Note: the PDK is modified. The flow below ran on IHP SG13G2 with a modified .lib file, in which the cells' delays, pin capacitances and power were randomly rescaled. The results are therefore not those of the original IHP SG13G2. The other PDK files (.lef, .gds, wire RC) are unchanged.

$ cat src/rtl/matmul_pkg.sv
// Shared defaults, FSM state type and address arithmetic helper for the C-side address generator.
package matmul_pkg;

  localparam int unsigned ADDR_W_DEF  = 6;
  localparam int unsigned STRIDE_DEF  = 8;
  localparam int unsigned MAX_DIM_DEF = 8;

  typedef enum logic [1:0] {
    IDLE = 2'd0,
    RUN  = 2'd1,
    DONE = 2'd2
  } addr_gen_state_t;

  // Modulo-2**width add; callers truncate the result to their own address width.
  function automatic logic [31:0] next_addr(input logic [31:0] addr,
                                            input logic [31:0] inc,
                                            input int unsigned width);
    logic [31:0] mask;
    mask = (width >= 32) ? '1 : ((32'd1 << width) - 32'd1);
    return (addr + inc) & mask;
  endfunction

endpackage

$ cat src/rtl/matmul_idx_counter.sv
// Nested row/col index counter: captures tile limits, advances col first, then row,
// and keeps a registered flag marking the final position of the tile.
module matmul_idx_counter
  import matmul_pkg::*;
#(
  parameter int unsigned CNT_W = 4
) (
  input  logic             clk,
  input  logic             rst_n,
  input  logic             i_load,
  input  logic [CNT_W-1:0] i_rows,
  input  logic [CNT_W-1:0] i_cols,
  input  logic             i_adv,
  output logic [CNT_W-1:0] o_row,
  output logic [CNT_W-1:0] o_col,
  output logic             o_col_wrap,
  output logic             o_last
);

  logic [CNT_W-1:0] r_rows_m1;
  logic [CNT_W-1:0] r_cols_m1;
  logic [CNT_W-1:0] r_row;
  logic [CNT_W-1:0] r_col;
  logic             r_last;

  logic             w_col_wrap;
  logic [CNT_W-1:0] w_nrow;
  logic [CNT_W-1:0] w_ncol;

  // Next index position: wrap col to 0 and bump row at the end of each row.
  always_comb begin
    w_col_wrap = (r_col == r_cols_m1);
    w_nrow     = r_row;
    w_ncol     = r_col + CNT_W'(1);
    if (w_col_wrap) begin
      w_nrow = r_row + CNT_W'(1);
      w_ncol = '0;
    end
  end

  // Limit capture, index advance and last-position flag, all registered together.
  always_ff @(posedge clk) begin
    if (!rst_n) begin
      r_rows_m1 <= '0;
      r_cols_m1 <= '0;
      r_row     <= '0;
      r_col     <= '0;
      r_last    <= 1'b0;
    end else if (i_load) begin
      r_rows_m1 <= i_rows - CNT_W'(1);
      r_cols_m1 <= i_cols - CNT_W'(1);
      r_row     <= '0;
      r_col     <= '0;
      r_last    <= (i_rows == CNT_W'(1)) && (i_cols == CNT_W'(1));
    end else if (i_adv) begin
      r_row     <= w_nrow;
      r_col     <= w_ncol;
      r_last    <= (w_nrow == r_rows_m1) && (w_ncol == r_cols_m1);
    end
  end

  assign o_row      = r_row;
  assign o_col      = r_col;
  assign o_col_wrap = w_col_wrap;
  assign o_last     = r_last;

endmodule

$ cat src/rtl/matmul_addr_gen.sv
// Row-major tile walker for the C memory: emits base + row*STRIDE + col one beat per
// handshake, built incrementally from a row-base accumulator instead of a multiplier.
module matmul_addr_gen
  import matmul_pkg::*;
#(
  parameter  int unsigned ADDR_W  = ADDR_W_DEF,
  parameter  int unsigned STRIDE  = STRIDE_DEF,
  parameter  int unsigned MAX_DIM = MAX_DIM_DEF,
  localparam int unsigned CNT_W   = $clog2(MAX_DIM + 1)
) (
  input  logic              clk,
  input  logic              rst_n,
  input  logic              start_i,
  input  logic [ADDR_W-1:0] base_i,
  input  logic [CNT_W-1:0]  rows_i,
  input  logic [CNT_W-1:0]  cols_i,
  output logic [ADDR_W-1:0] addr_o,
  output logic [CNT_W-1:0]  row_o,
  output logic [CNT_W-1:0]  col_o,
  output logic              valid_o,
  input  logic              ready_i,
  output logic              last_o,
  output logic              busy_o,
  output logic              done_o
);

  addr_gen_state_t r_state;
  addr_gen_state_t w_state_nxt;

  logic [ADDR_W-1:0] r_addr;
  logic [ADDR_W-1:0] r_row_base;
  logic              r_valid;

  logic [CNT_W-1:0]  w_rows_c;
  logic [CNT_W-1:0]  w_cols_c;
  logic              w_nonzero;
  logic              w_launch;
  logic              w_fire;
  logic              w_last;
  logic              w_col_wrap;
  logic              w_adv;
  logic [ADDR_W-1:0] w_addr_inc;
  logic [ADDR_W-1:0] w_row_next;
  logic              w_busy;
  logic              w_done;

  // Input clamping, handshake decode and incremental address candidates.
  always_comb begin
    w_rows_c   = (rows_i > CNT_W'(MAX_DIM)) ? CNT_W'(MAX_DIM) : rows_i;
    w_cols_c   = (cols_i > CNT_W'(MAX_DIM)) ? CNT_W'(MAX_DIM) : cols_i;
    w_nonzero  = (w_rows_c != '0) && (w_cols_c != '0);
    w_launch   = (r_state == IDLE) && start_i && w_nonzero;
    w_fire     = r_valid && ready_i;
    w_adv      = w_fire && !w_last;
    w_addr_inc = ADDR_W'(next_addr(32'(r_addr), 32'd1, ADDR_W));
    w_row_next = ADDR_W'(next_addr(32'(r_row_base), 32'(STRIDE), ADDR_W));
  end

  matmul_idx_counter #(
    .CNT_W (CNT_W)
  ) u_idx (
    .clk        (clk),
    .rst_n      (rst_n),
    .i_load     (w_launch),
    .i_rows     (w_rows_c),
    .i_cols     (w_cols_c),
    .i_adv      (w_adv),
    .o_row      (row_o),
    .o_col      (col_o),
    .o_col_wrap (w_col_wrap),
    .o_last     (w_last)
  );

  // FSM state register.
  always_ff @(posedge clk) begin
    if (!rst_n) r_state <= IDLE;
    else        r_state <= w_state_nxt;
  end

  // FSM next-state logic; zero-sized tiles go straight to DONE without a beat.
  always_comb begin
    w_state_nxt = r_state;
    unique case (r_state)
      IDLE: if (start_i) w_state_nxt = w_nonzero ? RUN : DONE;
      RUN:  if (w_fire && w_last) w_state_nxt = DONE;
      DONE: w_state_nxt = IDLE;
      default: w_state_nxt = IDLE;
    endcase
  end

  // FSM output decode from the registered state.
  always_comb begin
    w_busy = (r_state == RUN) || (r_state == DONE);
    w_done = (r_state == DONE);
  end

  // Beat datapath: load base on launch, step col or jump to the next row base on handshake.
  always_ff @(posedge clk) begin
    if (!rst_n) begin
      r_valid    <= 1'b0;
      r_addr     <= '0;
      r_row_base <= '0;
    end else if (w_launch) begin
      r_valid    <= 1'b1;
      r_addr     <= base_i;
      r_row_base <= base_i;
    end else if (w_fire) begin
      if (w_last) begin
        r_valid    <= 1'b0;
      end else if (w_col_wrap) begin
        r_row_base <= w_row_next;
        r_addr     <= w_row_next;
      end else begin
        r_addr     <= w_addr_inc;
      end
    end
  end

  assign addr_o  = r_addr;
  assign valid_o = r_valid;
  assign last_o  = w_last;
  assign busy_o  = w_busy;
  assign done_o  = w_done;

endmodule

$ cat config.mk
export PLATFORM = ihp-sg13g2
export DESIGN_NAME = matmul_addr_gen
export DESIGN_NICKNAME = d
export VERILOG_FILES = /design/src/rtl/matmul_pkg.sv /design/src/rtl/matmul_idx_counter.sv /design/src/rtl/matmul_addr_gen.sv
export SDC_FILE = /design/constraint.sdc
export NUM_CORES = 1
export LEC_CHECK = 0
export ABC_AREA = 1
export CAP_MARGIN = 40
export CORE_MARGIN = 17
export CORE_UTILIZATION = 50
export DETAILED_ROUTE_END_ITERATION = 10
export DONT_BUFFER_PORTS = 1
export GPL_TIMING_DRIVEN = 0
export LIB_FILES = /design/modified/sg13g2_stdcell_typ_1p20V_25C.lib
export PLACE_DENSITY = 0.67
export SLEW_MARGIN = 0
export SYNTH_ARGS = -nofsm -noshare
export SYNTH_HDL_FRONTEND = slang
export SYNTH_SLANG_ARGS = --single-unit
$ cat constraint.sdc
create_clock -name clk -period 1.95 [get_ports clk]
set_clock_uncertainty 0.15 [all_clocks]
set_input_delay 0.195 -clock clk [delete_from_list [all_inputs] [get_ports clk]]
set_output_delay 0.195 -clock clk [all_outputs]
set_load 0.02 [all_outputs]
$ cat ihp-sg13g2_excerpts/config.mk
# Excerpt of ihp-sg13g2/config.mk
# The design's config.mk overrides what is set with ?=.
export DONT_USE_CELLS += \
sg13g2_lgcp_1 \
sg13g2_sighold \
sg13g2_slgcp_1 \
sg13g2_dfrbp_2
export IO_PLACER_V ?= Metal2
export IO_PLACER_H ?= Metal3
export CORE_MARGIN ?= 17.5
export PLACE_DENSITY ?= 0.65
export MIN_ROUTING_LAYER    ?= Metal2
export MAX_ROUTING_LAYER    ?= Metal5
$ cat ihp-sg13g2_excerpts/tech.lef
# Excerpt of ihp-sg13g2/lef/sg13g2_tech.lef
LAYER Metal2
  TYPE ROUTING ;
  DIRECTION VERTICAL ;
  PITCH 0.48 ;
  WIDTH 0.20 ;
END Metal2
LAYER Metal3
  TYPE ROUTING ;
  DIRECTION HORIZONTAL ;
  PITCH 0.42 ;
  WIDTH 0.20 ;
END Metal3
LAYER Metal4
  TYPE ROUTING ;
  DIRECTION VERTICAL ;
  PITCH 0.48 ;
  WIDTH 0.20 ;
END Metal4
LAYER Metal5
  TYPE ROUTING ;
  DIRECTION HORIZONTAL ;
  PITCH 0.42 ;
  WIDTH 0.20 ;
END Metal5
# Excerpt of ihp-sg13g2/lef/sg13g2_stdcell.lef
SITE CoreSite
  CLASS CORE ;
  SIZE 0.48 BY 3.78 ;
END CoreSite
$ cat ihp-sg13g2_excerpts/setRC.tcl
# Excerpt of ihp-sg13g2/setRC.tcl
# Resistance in kohm and capacitance in pF, per um of wire. Final timing uses extracted values instead.
set_layer_rc -layer Metal2 -resistance 2.53519E-03 -capacitance 1.69121E-04
set_layer_rc -layer Metal3 -resistance 1.54329E-03 -capacitance 1.82832E-04
set_layer_rc -layer Metal4 -resistance 6.31424E-04 -capacitance 1.66454E-04
set_layer_rc -layer Metal5 -resistance 6.84051E-04 -capacitance 8.57431E-05
set_wire_rc -signal -resistance 2.07259E-03 -capacitance 1.73072E-04
set_wire_rc -clock -resistance 2.48603E-03 -capacitance 1.44812E-04
$ cat ihp-sg13g2_excerpts/modified/cells.lib
/* Modified .lib (not the original IHP SG13G2 values) */
/* An excerpt, not the whole library; the values are the modified ones that the flow read. It holds,
   for a selection of cell families, the type with the most total area after synthesis of run 1.
   Some cells of the worst setup path after synthesis of run 1 are included. Some of that path's
   arcs have their delay table, with only the index points near the path's slews and loads. Further
   tables are examples, with their first few index points only. Everything else is left out. */
/* /design/modified/sg13g2_stdcell_typ_1p20V_25C.lib (modified) */
library (sg13g2_stdcell_typ_1p20V_25C) {
  delay_model : table_lookup;
  capacitive_load_unit (1,pf);
  leakage_power_unit : "1pW";
  time_unit : "1ns";
  voltage_unit : "1V";
  nom_voltage : 1.2;
  power_lut_template (POWER_7x7ds1) {
    variable_1 : input_transition_time;
    variable_2 : total_output_net_capacitance;
  }
  lu_table_template (TIMING_DELAY_7x7ds1) {
    variable_1 : input_net_transition;
    variable_2 : total_output_net_capacitance;
  }
  power_lut_template (passive_POWER_7x1ds1) {
    variable_1 : input_transition_time;
  }
  cell (sg13g2_a21oi_1) {
    area : 9.072;
    cell_leakage_power : 202.624;
    pin (Y) {
      direction : "output";
      function : "!((A1*A2)+B1)";
      timing () {
        related_pin : "A1";
        timing_sense : negative_unate;
        timing_type : combinational;
        cell_rise (TIMING_DELAY_7x7ds1) {
          index_1 ("0.0186, 0.0966");
          index_2 ("0.001, 0.0234");
          values ( \
            "0.0619215, 0.235888", \
            "0.0958951, 0.278734" \
          );
        }
      }
      internal_power () {
        related_pin : "B1";
        rise_power (POWER_7x7ds1) {
          index_1 ("0.0186, 0.0966");
          index_2 ("0.001, 0.0234");
          values ( \
            "0.00268983, 0.00322651", \
            "0.00261853, 0.00292801" \
          );
        }
      }
    }
    pin (A1) {
      direction : "input";
      capacitance : 0.00346601;
    }
    pin (A2) {
      direction : "input";
      capacitance : 0.00350691;
    }
    pin (B1) {
      direction : "input";
      capacitance : 0.00331003;
    }
  }
  cell (sg13g2_and2_1) {
    area : 9.072;
    cell_leakage_power : 257.331;
    pin (X) {
      direction : "output";
      function : "(A*B)";
      timing () {
        related_pin : "A";
        timing_sense : positive_unate;
        timing_type : combinational;
        cell_rise (TIMING_DELAY_7x7ds1) {
          index_1 ("0.0186, 0.0966, 0.174");
          index_2 ("0.001, 0.0234, 0.039");
          values ( \
            "0.0649715, 0.13238, 0.175209", \
            "0.0965175, 0.16488, 0.207635", \
            "0.117219, 0.186391, 0.229367" \
          );
        }
      }
    }
    pin (A) {
      direction : "input";
      capacitance : 0.0029748;
    }
    pin (B) {
      direction : "input";
      capacitance : 0.00296726;
    }
  }
  cell (sg13g2_buf_2) {
    area : 9.072;
    cell_leakage_power : 330.412;
    pin (X) {
      direction : "output";
      function : "A";
      timing () {
        related_pin : "A";
        timing_sense : positive_unate;
        timing_type : combinational;
        cell_rise (TIMING_DELAY_7x7ds1) {
          index_1 ("0.0186, 0.0966");
          index_2 ("0.001, 0.0468, 0.078");
          values ( \
            "0.0543863, 0.122416, 0.164868", \
            "0.0907031, 0.159781, 0.202187" \
          );
        }
      }
    }
    pin (A) {
      direction : "input";
      capacitance : 0.00288119;
    }
  }
  cell (sg13g2_dfrbpq_1) {
    area : 48.9888;
    cell_leakage_power : 760.669;
    pin (Q) {
      direction : "output";
      function : "IQ";
      timing () {
        related_pin : "CLK";
        timing_sense : non_unate;
        timing_type : rising_edge;
        cell_rise (TIMING_DELAY_7x7ds1) {
          index_1 ("0.0186, 0.0966, 0.174");
          index_2 ("0.0234, 0.039, 0.0648");
          values ( \
            "0.206047, 0.246331, 0.31317", \
            "0.241523, 0.281915, 0.348421", \
            "0.265283, 0.305664, 0.37216" \
          );
        }
      }
    }
    pin (CLK) {
      direction : "input";
      capacitance : 0.00238192;
      internal_power () {
        rise_power (passive_POWER_7x1ds1) {
          index_1 ("0.0186, 0.0966");
          values ( \
            "0.00817463, 0.00788877" \
          );
        }
      }
    }
    pin (D) {
      direction : "input";
      capacitance : 0.00122087;
    }
    pin (RESET_B) {
      direction : "input";
      capacitance : 0.00437453;
    }
    ff (IQ,IQN) {
      clear : "RESET_B'";
      clocked_on : "CLK";
      next_state : "D";
    }
  }
  cell (sg13g2_inv_1) {
    area : 5.4432;
    cell_leakage_power : 109.626;
    pin (Y) {
      direction : "output";
      function : "!(A)";
      timing () {
        related_pin : "A";
        timing_sense : negative_unate;
        timing_type : combinational;
        cell_rise (TIMING_DELAY_7x7ds1) {
          index_1 ("0.0186, 0.0966");
          index_2 ("0.001, 0.0234");
          values ( \
            "0.0318753, 0.13159", \
            "0.0617418, 0.197437" \
          );
        }
      }
    }
    pin (A) {
      direction : "input";
      capacitance : 0.00369901;
    }
  }
  cell (sg13g2_nand2_1) {
    area : 7.2576;
    cell_leakage_power : 194.989;
    pin (Y) {
      direction : "output";
      function : "!(A*B)";
      internal_power () {
        related_pin : "B";
        rise_power (POWER_7x7ds1) {
          index_1 ("0.0186, 0.0966, 0.174");
          index_2 ("0.001, 0.0234, 0.039");
          values ( \
            "0.00141943, 0.00152679, 0.00150883", \
            "0.00130842, 0.00142773, 0.00143152", \
            "0.00139308, 0.00138286, 0.00140986" \
          );
        }
      }
    }
    pin (A) {
      direction : "input";
      capacitance : 0.00352083;
    }
    pin (B) {
      direction : "input";
      capacitance : 0.00363331;
    }
  }
  cell (sg13g2_nand2_2) {
    area : 10.8864;
    pin (Y) {
      direction : "output";
      function : "!(A*B)";
      timing () {
        related_pin : "A";
        timing_sense : negative_unate;
        timing_type : combinational;
        cell_rise (TIMING_DELAY_7x7ds1) {
          index_1 ("0.0186, 0.0966");
          index_2 ("0.001, 0.0468");
          values ( \
            "0.0194226, 0.0823584", \
            "0.0370233, 0.122884" \
          );
        }
      }
    }
    pin (A) {
      direction : "input";
      capacitance : 0.00682178;
    }
    pin (B) {
      direction : "input";
      capacitance : 0.00697002;
    }
  }
  cell (sg13g2_nand3_1) {
    area : 9.072;
    pin (Y) {
      direction : "output";
      function : "!(A*B*C)";
      timing () {
        related_pin : "B";
        timing_sense : negative_unate;
        timing_type : combinational;
        cell_fall (TIMING_DELAY_7x7ds1) {
          index_1 ("0.0186, 0.0966, 0.174");
          index_2 ("0.001, 0.0234");
          values ( \
            "0.0506491, 0.179211", \
            "0.0753359, 0.211912", \
            "0.0916151, 0.24188" \
          );
        }
      }
    }
    pin (A) {
      direction : "input";
      capacitance : 0.00351332;
    }
    pin (B) {
      direction : "input";
      capacitance : 0.00367158;
    }
    pin (C) {
      direction : "input";
      capacitance : 0.00363459;
    }
  }
  cell (sg13g2_nor2_1) {
    area : 7.2576;
    cell_leakage_power : 165.847;
    pin (Y) {
      direction : "output";
      function : "!(A+B)";
    }
    pin (A) {
      direction : "input";
      capacitance : 0.00310149;
    }
    pin (B) {
      direction : "input";
      capacitance : 0.00297744;
    }
  }
  cell (sg13g2_nor2_2) {
    area : 10.8864;
    pin (Y) {
      direction : "output";
      function : "!(A+B)";
      timing () {
        related_pin : "A";
        timing_sense : negative_unate;
        timing_type : combinational;
        cell_rise (TIMING_DELAY_7x7ds1) {
          index_1 ("0.0186, 0.0966");
          index_2 ("0.001, 0.0234, 0.039");
          values ( \
            "0.0606677, 0.163553, 0.233402", \
            "0.0966013, 0.210823, 0.281899" \
          );
        }
      }
    }
    pin (A) {
      direction : "input";
      capacitance : 0.00591939;
    }
    pin (B) {
      direction : "input";
      capacitance : 0.00571641;
    }
  }
  cell (sg13g2_o21ai_1) {
    area : 9.072;
    cell_leakage_power : 191.226;
    pin (Y) {
      direction : "output";
      function : "!((A1+A2)*B1)";
      timing () {
        related_pin : "A1";
        timing_sense : negative_unate;
        timing_type : combinational;
        cell_rise (TIMING_DELAY_7x7ds1) {
          index_1 ("0.0186, 0.0966");
          index_2 ("0.001, 0.0234, 0.039");
          values ( \
            "0.118309, 0.39582, 0.585842", \
            "0.168766, 0.453177, 0.643699" \
          );
        }
      }
    }
    pin (A1) {
      direction : "input";
      capacitance : 0.0032704;
    }
    pin (A2) {
      direction : "input";
      capacitance : 0.00324038;
    }
    pin (B1) {
      direction : "input";
      capacitance : 0.00311334;
    }
  }
  cell (sg13g2_tiehi) {
    area : 7.2576;
    cell_leakage_power : 102.196;
    pin (L_HI) {
      direction : "output";
      function : "1";
    }
  }
  cell (sg13g2_xnor2_1) {
    area : 14.5152;
    cell_leakage_power : 358.371;
    pin (Y) {
      direction : "output";
      function : "!(A^B)";
      timing () {
        related_pin : "A";
        timing_sense : non_unate;
        timing_type : combinational;
        cell_rise (TIMING_DELAY_7x7ds1) {
          index_1 ("0.0186, 0.0966, 0.174");
          index_2 ("0.001, 0.0234, 0.039");
          values ( \
            "0.0805062, 0.275894, 0.408994", \
            "0.121268, 0.323503, 0.457141", \
            "0.14659, 0.364623, 0.499416" \
          );
        }
      }
    }
    pin (A) {
      direction : "input";
      capacitance : 0.00635262;
    }
    pin (B) {
      direction : "input";
      capacitance : 0.00574979;
    }
  }
}
Results with the modified .lib:
# Yosys cells after proc, flatten, opt, wreduce, memory -nomap -nowiden

Cells that the tools add are included.

Add/sub/neg operators: 6
Multiply operators: 0
Div/mod/pow operators: 0
Magnitude comparators: 2
Eq/ne operators: 10
Shift operators: 0
Muxes and demuxes: 21
Bitwise gates (word level): 1
Reductions and logical operators: 22

Operators with widths:

| kind                  | count |
|---|---|
| $mux W6               | 8 |
| $mux W4               | 4 |
| $eq A4 B4 Y1          | 3 |
| $add A4 B1 Y4 const B | 2 |
| $eq A4 B1 Y1 const B  | 2 |
| $gt A4 B4 Y1 const B  | 2 |
| $logic_and A1 B1 Y1   | 8 |
| $reduce_bool A2 Y1    | 4 |
| $reduce_bool A4 Y1    | 2 |
| $sub A4 B1 Y4 const B | 2 |
| $add A6 B1 Y6 const B | 1 |
| $add A6 B4 Y6 const B | 1 |
| $mux W2               | 3 |
| $reduce_and A2 Y1     | 3 |
| $mux W1               | 5 |
| $ne A2 B2 Y1 const B  | 2 |
| $pmux W2 S2           | 1 |
| $reduce_and A3 Y1     | 1 |
| $eq A2 B1 Y1 const B  | 1 |
| $eq A2 B2 Y1 const B  | 1 |
| $logic_not A2 Y1      | 1 |
| $ne A2 B1 Y1 const B  | 1 |
| $reduce_or A2 Y1      | 1 |
| $logic_not A1 Y1      | 1 |
| other kinds (2)       | 2 |

Bits in registers: 32
Bits in latches: 0
Memory bits (writable): 0
Bits in read-only memories: 0
Input bits: 18
Output and inout port bits: 18
Word-level logic and storage cells: 71
Memories kept: 0

# Logic depth before layout (Yosys ltp)

Gate-level depths: netlist of run 1.

Depth in word-level cells: 7
Mapped depth: 15
Depth with buffers taken out: 15

# By module

Synthesis of run 1 repeated with hierarchy kept, for this count alone.

Cell total of the unflattened synthesis: 303
Area total of the unflattened synthesis: 3879.2 um^2

By module, submodules not included:

| module             | instances | cells an instance | area an instance (um^2) | seq. area each (um^2) |
|---|---|---|---|---|
| matmul_idx_counter | 1         | 155               | 2052.1                  | 832.8 |
| matmul_addr_gen    | 1         | 148               | 1827.1                  | 734.8 |

# Least setup slack after synthesis of run 1

OpenSTA, ideal clock, no wires.

Path type: flip-flop to flip-flop
Start: reg u_idx.r_col[0], in the netlist u_idx.o_col[0]
End: reg u_idx.r_last, in the netlist u_idx.o_last
Setup time: 0.108 ns
Arrival time: 1.276 ns
Data required time: 1.692 ns
Path slack: 0.416 ns
Cell stages (with the launch flop): 14
Buffers on the path: 0
Clock period less this slack: 1.534 ns
Cell sequence: dfrbpq_1 -> nand2_1 -> nand2_2 -> nand2_2 -> nor2_2 -> nand4_1 -> nand2b_1 -> nand2_2 -> nand2_2 -> nand2_1 -> nand3_1 -> nand2_1 -> nand2_1 -> nand2_1

Word-level cells in the longest chain between the ends: 6
Elaborated cells between the ends (all ways): 9
Classes of those cells: 1 x add/sub; 3 x eq/ne; 4 x mux; 1 x reduce/logical

Ends and longest elaborated chain:

| what                                                 | RTL line                                           | RTL |
|---|---|---|
| start, declared                                      | matmul_idx_counter.sv:23                           | `logic [CNT_W-1:0] r_col;` |
| start signal, assigned                               | matmul_idx_counter.sv:57                           | `r_col <= w_ncol;` |
| $add A4 B1 Y4 / $eq A4 B4 Y1 (equally long branches) | matmul_idx_counter.sv:34, matmul_idx_counter.sv:32 |  |
| $mux W4                                              | matmul_idx_counter.sv:35                           | `if (w_col_wrap) begin` |
| $eq A4 B4 Y1                                         | matmul_idx_counter.sv:58                           | `r_last <= (w_nrow == r_rows_m1) && (w_ncol == r_cols_m1);` |
| $logic_and A1 B1 Y1 *                                | matmul_idx_counter.sv:58                           |  |
| $mux W1 *                                            | matmul_idx_counter.sv:55                           | `end else if (i_adv) begin` |
| $mux W1 *                                            | matmul_idx_counter.sv:49                           | `end else if (i_load) begin` |
| end signal, assigned                                 | matmul_idx_counter.sv:54                           | `r_last <= (i_rows == CNT_W'(1)) && (i_cols == CNT_W'(1));` |
| end signal, assigned                                 | matmul_idx_counter.sv:58                           |  |
| end, declared                                        | matmul_idx_counter.sv:24                           | `logic r_last;` |

Every way passes the cells marked *; elsewhere a longest branch is shown, timed or not. The select of a mux whose other input is x is not followed.
A chain may end at the register's enable or synchronous reset.

# Worst setup path in the final report of run 1

Start: reg u_idx.r_col[1], in the netlist u_idx.o_col[1]
End: reg u_idx.r_last, in the netlist u_idx.o_last

Same word-level chain as after synthesis.

# Cells and area after synthesis of run 1, for the excerpt's cell types

Instances and area:

| library cell     | count | area of all instances (um^2) |
|---|---|---|
| dfrbpq_1         | 32    | 1567.6 |
| nand2_1          | 65    | 471.7 |
| nand3_1          | 32    | 290.3 |
| a21oi_1          | 18    | 163.3 |
| inv_1            | 29    | 157.9 |
| o21ai_1          | 17    | 154.2 |
| nor2_1           | 16    | 116.1 |
| xnor2_1          | 7     | 101.6 |
| nand2_2          | 9     | 98.0 |
| and2_1           | 7     | 63.5 |
| nor2_2           | 5     | 54.4 |
| buf_2            | 3     | 27.2 |
| tiehi            | 1     | 7.3 |
| other types (15) | 47    | 489.7 |
| total            | 288   | 3762.8 |

# Worst setup path after synthesis of run 1, arc by arc

OpenSTA, ideal clock, no wires.

Path type: flip-flop to flip-flop
Launch clock arrival: 0.0000 ns

Arcs:

| library cell | timing arc | edge in and out | input slew (ns) | fanout | load (pF) | cell delay (ns) |
|---|---|---|---|---|---|---|
| dfrbpq_1     | CLK to Q   | rise to rise    | 0.0000          | 7      | 0.0398    | 0.2398 |
| nand2_1      | A to Y     | rise to fall    | 0.1568          | 2      | 0.0090    | 0.1038 |
| nand2_2      | B to Y     | fall to rise    | 0.0807          | 2      | 0.0103    | 0.0572 |
| nand2_2      | B to Y     | rise to fall    | 0.0433          | 1      | 0.0060    | 0.0497 |
| nor2_2       | A to Y     | fall to rise    | 0.0325          | 7      | 0.0241    | 0.1753 |
| nand4_1      | A to Y     | rise to fall    | 0.1805          | 4      | 0.0132    | 0.2024 |
| nand2b_1     | A_N to Y   | fall to fall    | 0.1855          | 2      | 0.0102    | 0.1488 |
| nand2_2      | A to Y     | fall to rise    | 0.0718          | 2      | 0.0107    | 0.0481 |
| nand2_2      | A to Y     | rise to fall    | 0.0430          | 1      | 0.0035    | 0.0381 |
| nand2_1      | A to Y     | fall to rise    | 0.0266          | 1      | 0.0038    | 0.0315 |
| nand3_1      | B to Y     | rise to fall    | 0.0347          | 1      | 0.0035    | 0.0701 |
| nand2_1      | A to Y     | fall to rise    | 0.0572          | 1      | 0.0036    | 0.0396 |
| nand2_1      | A to Y     | rise to fall    | 0.0382          | 1      | 0.0035    | 0.0444 |
| nand2_1      | A to Y     | fall to rise    | 0.0379          | 1      | 0.0012    | 0.0271 |

Arrival time: 1.2761 ns
Data required time: 1.6918 ns
Path slack: 0.4157 ns

Results with the modified .lib:
==> results of run 1 <==
## kinds of logic after synthesis
| family | Yosys count | share of synthesized area [%] |
|---|---|---|
| AO/OA/AOI/OAI | 41 | 10.2 |
| XOR/XNOR | 8 | 3.09 |
| flip-flops | 32 | 41.7 |
| buffers and inverters | 47 | 9.11 |
| other | 1 | 0.193 |
| AND/OR/NAND/NOR | 159 | 35.8 |
## state kept, by name (all words and copies together) (netlist names)
signal           count
addr_o               6
r_row_base           6
r_state              2
u_idx.o_col          4
u_idx.o_last         1
u_idx.o_row          4
u_idx.r_cols_m1      4
u_idx.r_rows_m1      4
valid_o              1
## synth_stat cells (all sizes together)
library cell and n:
a22oi 6, buf 8, nand3 32, tiehi 1
nor2b 2, a21oi 18, nand2b 8, nand2 74
o21ai 17, xnor2 7, nor2 21, nor3 9
dfrbpq 32, nor4 2, inv 39, and2 7
xor2 1, nand3b 2, nand4 2
## per-layer routing
metal	GRT usage [%]	vias up	wire length, um
Metal5	0	-	0
Metal4	0	0	261
Metal3	11.2	44	3190
Metal2	17.3	811	3480
Metal1	-	1039	-
## layout by cell type, fill, tap and decap left out, drive strengths merged
| master | count |
|---|---|
| nand2 | 74 |
| inv | 39 |
| nand3 | 32 |
| tiehi | 32 |
| dfrbpq | 32 |
| buf | 29 |
| nor2 | 21 |
| a21oi | 18 |
| o21ai | 17 |
| nor3 | 9 |
| nand2b | 8 |
| xnor2 | 7 |
| and2 | 7 |
| a22oi | 6 |
| dlygate4sd3 | 3 |
| nand3b | 2 |
| nor2b | 2 |
| nand4 | 2 |
| nor4 | 2 |
| xor2 | 1 |
## worst max-delay path: stages, from the launching register on
cell      delay [ps]
dfrbpq_2         220
inv_2             60
nand2_1           60
nand2_1           70
nand2_2           60
nor2_2           220
nand4_1          270
nand2b_1         170
nand2_2           50
nand2_2           40
nand2_1           40
nand3_1          100
nand2_1           50
nand2_1           70
nand2_1           40
## path summary, 6_finish.rpt
| kind | slack, ps | endpoint | cells after the start | startpoint |
|---|---|---|---|---|
| hold / removal | 40 | r_row_base[3] | 3 | base_i[3] |
| hold reg to reg | 150 | u_idx.r_rows_m1[3] | 2 | u_idx.r_rows_m1[3] |
| setup / recovery | 150 | u_idx.o_last | 14 | u_idx.o_col[1] |
| setup reg to reg | 150 | u_idx.o_last | 14 | u_idx.o_col[1] |
## what timing repair did
item / in CTS / in global routing
hold endpoints to repair: 5 / 0
endpoints found under the setup margin: 1 / 18
setup buffers: 0 / 4
pin swaps: 0 / 1
resized for setup: 4 / 6
hold buffers: 3 / 0
## layout make-up
type,count,share of cell area (%)
timing repair buffer,15,3.26
clock buffer,9,3.05
sequential,32,36.7
buffer,8,2.03
tie,32,5.42
multi-input combinational,208,43.5
inverter,39,6.01
## where the power goes
part	switching (mW)	total, mW	internal [mW]
Combinational	0.170	0.276	0.106
Sequential	0.0494	0.756	0.707
Clock	0.149	0.323	0.173
Total	0.369	1.35	0.986
==> qor.txt, run 1 <==
share of cells above drive strength 1 -> 14.6%
nets -> 363
Multi-input gate area -> 1860 um2
drt drc -> 0
pwr/cell area -> 316 nW/um2
antenna violations before repair -> 0
post-layout util -> 59.6%
Area Overhead vs Synth -> 13.9%
post-route ant nets -> 0
Ys Warns -> 1
Static Leakage -> 352 nW
synth top area cells -> dfrbpq_1 42%, nand2_1 13%, nand3_1 7.7%, a21oi_1 4.3%, inv_1 4.2%
detailed-route via count -> 1894
CORE AREA -> 7190 um2
vias per cell -> 5.52
Cells after DPL -> 327
die width -> 121 um
syn_area_per_cell -> 13.1 um2
WL final -> 6930 um
Slew HR -> 85.5%
Synth Cell Area -> 3760 um2
Sequential cell area -> 1570 um2
Worst-Margin Slew -> 364 ps
CP arrival -> 1760 ps
critical setup path kind -> reg2reg
fin crit period -> 1800 ps
I/O Pins -> 36
#FFs+latches synth -> 32
Tapcell Cnt -> 0
Cells after Synth -> 288
fmax -> 557 MHz
Die Footprint -> 14600 um2
post-synth cell types -> 28
clk root buf -> buf_4
drt pass-1 iters -> 4
crit path launch type -> flop
setup tns final -> 0 ps
Initial Util -> 52.4%
WHS -> 37.2 ps
initial DRC count -> 80
Filler cells -> 417
total chip power -> 1.35 mW
vias in the first global route -> 1839
CTS tree -> built
Critical Path Fanout Max -> 7
Worst EP required -> 1910 ps
Max clock buf depth -> 2
Final Non-Filler Cells -> 343
final instance area -> 4290 um2
HP Class -> in2reg
WL per Instance -> 20.2 um
DP Worst Slack -> -83.2 ps
Final Max Slew Viols -> 0
Sink Count -> 32
largest area contributor in the netlist -> dfrbpq_1
row count -> 22
sequential area share after synthesis -> 41.7%
PortBufs -> 0
Synth top area share -> 41.7%
placed inst area -> 4050 um2
H-tree depth -> 3
largest net degree at the start of global routing -> 9
ANT cells -> 0
clk slew on worst S/H paths -> 40 ps
status -> finished, final reports clean
RSZ-0062 raised after global routing -> false
Clock Latency Late Sink -> 220 ps
worst setup margin -> 155 ps
first-pass GRT wire length -> 11100 um
fin crit share -> 92.1%
endpoints failing setup -> 0
total gr overflow -> 0
pins over their fanout limit -> 0
CP Capture Type -> flop
DP HPWL -> 5530 um
GRT Overall Usage -> 6.95%
Max-Cap Viols -> 0
routability-driven placement congestion ratio -> 0.506
die height -> 121 um
peak supply drop -> 3.29 mV
Inserted Clock Buffers -> 9
Hold Vio Cnt, Final -> 0
No activity file was read; power rests on OpenSTA's default activity.
==> run 2, diff against run 1 <==
CELL_PAD_IN_SITES_DETAIL_PLACEMENT = 1   (was default)
CELL_PAD_IN_SITES_GLOBAL_PLACEMENT = 1   (was default)
CORE_UTILIZATION = 48   (was 50)
PLACE_DENSITY = default   (was 0.67)
PLACE_DENSITY_LB_ADDON = 0.1   (was default)
Results with the modified .lib:
==> run 2 against run 1 <==
First-iteration DRC count is 46% lower. Register-to-register slack hardly changed. Global-route usage is 0.47 points higher. Largest cell class unchanged. Cell count is 1.2% higher. Flip-flop and latch count stayed put. Critical path type unchanged. Largest power group unchanged. Core utilization is 0.43 points lower. Setup slack better by 11 ps. Clock power is 2% higher. Die area is 3.0% higher. Critical path depth is 2 higher. Worst hold slack worse by 3.3 ps.
==> qor.txt, run 2 (synthesis gave the netlist of run 1 again) <==
pins over their fanout limit -> 0 (unchanged)
ANT cells -> 0 (unchanged)
Critical Path Fanout Max -> 8 (was 7)
peak supply drop -> 3.79 mV (was 3.29 mV)
Clock Latency Late Sink -> 220 ps (about the same)
drt pass-1 iters -> 4 (unchanged)
total gr overflow -> 0 (unchanged)
Sink Count -> 32 (unchanged)
fin crit period -> 1780 ps (was 1800 ps)
Hold Path Cell Cnt -> 2 (was 3)
Max-Cap Viols -> 0 (unchanged)
share of cells above drive strength 1 -> 15.6% (was 14.6%)
number of cells on the critical path -> 16 (was 14)
CTS tree -> built (unchanged)
commonest cells after routing, fill and taps aside -> 64 x nand2_1, 32 x nand3_1, 32 x tiehi (was 65 x nand2_1, 32 x nand3_1, 32 x tiehi)
Worst-Margin Slew -> 323 ps (was 364 ps)
Worst path most repeated cell -> nand2_1 (unchanged)
die width -> 123 um (was 121 um)
setup tns final -> 0 ps (unchanged)
Slew HR -> 87.1% (was 85.5%)
CP Capture Type -> flop (unchanged)
Initial Util -> 51.5% (was 52.4%)
clk root buf -> buf_4 (unchanged)
routability-driven placement congestion ratio -> 0.507 (was 0.506)
vias in the first global route -> 2055 (was 1839)
Slowest cell on crit path -> dfrbpq_2 (was nand4_1)
endpoints failing setup -> 0 (unchanged)
I/O Pins -> 36 (unchanged)
antenna violations before repair -> 0 (unchanged)
drt drc -> 0 (unchanged)
CP top delay family -> simple AND/OR/NAND/NOR gates (unchanged)
Static Leakage -> 293 nW (was 352 nW)
status -> finished, final reports clean (unchanged)
H-tree depth -> 3 (unchanged)
Final Max Slew Viols -> 0 (unchanged)
Multi-input gate area -> 1860 um2 (about the same)
crit path launch type -> flop (unchanged)
vias per cell -> 5.59 (was 5.52)
PortBufs -> 0 (unchanged)
CP bufs+invs -> 3 (was 1)
first-pass GRT wire length -> 12700 um (was 11100 um)
Area Overhead vs Synth -> 14.9% (was 13.9%)
detailed-route via count -> 1938 (was 1894)
critical path's largest stage delay -> 220 ps (was 270 ps)
DP HPWL -> 6260 um (was 5530 um)
clk slew on worst S/H paths -> 40 ps (about the same)
fin crit share -> 91.5% (was 92.1%)
Die Footprint -> 15000 um2 (was 14600 um2)
most common cell after layout, fill and taps aside -> nand2_1 (unchanged)
Worst EP required -> 1910 ps (about the same)
critical setup path kind -> reg2reg (unchanged)
Sequential cell area -> 1570 um2 (unchanged)
CP arrival -> 1740 ps (was 1760 ps)
total chip power -> 1.38 mW (was 1.35 mW)
CORE AREA -> 7300 um2 (was 7190 um2)
largest net degree at the start of global routing -> 9 (unchanged)
initial DRC count -> 43 (was 80)
Register-to-Register Path Depth -> 16 (was 14)
post-route ant nets -> 0 (unchanged)
row count -> 22 (unchanged)
Tapcell Cnt -> 0 (unchanged)
Hold Vio Cnt, Final -> 0 (unchanged)
nets -> 367 (was 363)
die height -> 123 um (was 121 um)
WL final -> 7960 um (was 6930 um)
GRT Overall Usage -> 7.43% (was 6.95%)
Inserted Clock Buffers -> 9 (unchanged)
HP Class -> in2reg (unchanged)
Max clock buf depth -> 2 (unchanged)
fmax -> 561 MHz (was 557 MHz)
pwr/cell area -> 319 nW/um2 (was 316 nW/um2)
Filler cells -> 543 (was 417)
worst-path cell chain -> inv_2 > nand2_1 > nand2_1 > and2_2 > nand2_2 > buf_2 > buf_4 > nand2_1 > nand2_1 > nand2_1 > nand3_1 > a21oi_2 > nand3_1 > nand2_1 > nand2_1 > nand2_1 (was inv_2 > nand2_1 > nand2_1 > nand2_2 > nor2_2 > nand4_1 > nand2b_1 > nand2_2 > nand2_2 > nand2_1 > nand3_1 > nand2_1 > nand2_1 > nand2_1)
WL per Instance -> 22.9 um (was 20.2 um)
run 2: layout make-up:
class                      instances  area share [%]
sequential                        32            36.4
multi-input combinational        208            43.0
clock buffer                       9            3.02
tie                               32            5.37
timing repair buffer              19            4.28
buffer                             8            2.01
inverter                          39            5.96
run 2: stage by stage:
step           cell area, um2  util (%)  std cells  hold slack, ps  setup WS, ps
2_1_floorplan            3990         -        319             128           416
3_3_place_gp             3990      54.6        319             151           102
3_5_place_dp             4050      55.4        327             153          -112
4_1_cts                  4230      58.0        339            31.0          25.0
5_1_grt                  4330      59.2        347            19.1         -4.29
6_report                 4330      59.2        347            33.9           166
run 2: final timing paths:
path / start / end / slack [ps]
worst max register to register: u_idx.o_col[3] / u_idx.o_last / 170
worst max-delay path: u_idx.o_col[3] / u_idx.o_last / 170
worst min register to register: u_idx.r_rows_m1[3] / u_idx.r_rows_m1[3] / 150
worst min-delay path: rst_n / addr_o[5] / 30
run 2: power breakdown:
group	switching, mW	internal [mW]	total (mW)
registers	0.0519	0.707	0.758
logic	0.180	0.111	0.291
clock network	0.156	0.173	0.329
total	0.388	0.991	1.38
run 2: metal layers:
layer	track usage, %	wire length [um]
Metal5	0	22
Metal2	18.6	4350
Metal4	0.184	142
Metal3	11.8	3450
run 2: what timing repair did:
action,CTS,global route
gates cloned,0,0
hold buffers,3,0
setup endpoints to repair,1,20
hold endpoints to repair,5,0
pin swaps,0,4
setup buffers,0,8
gates resized for setup,5,8
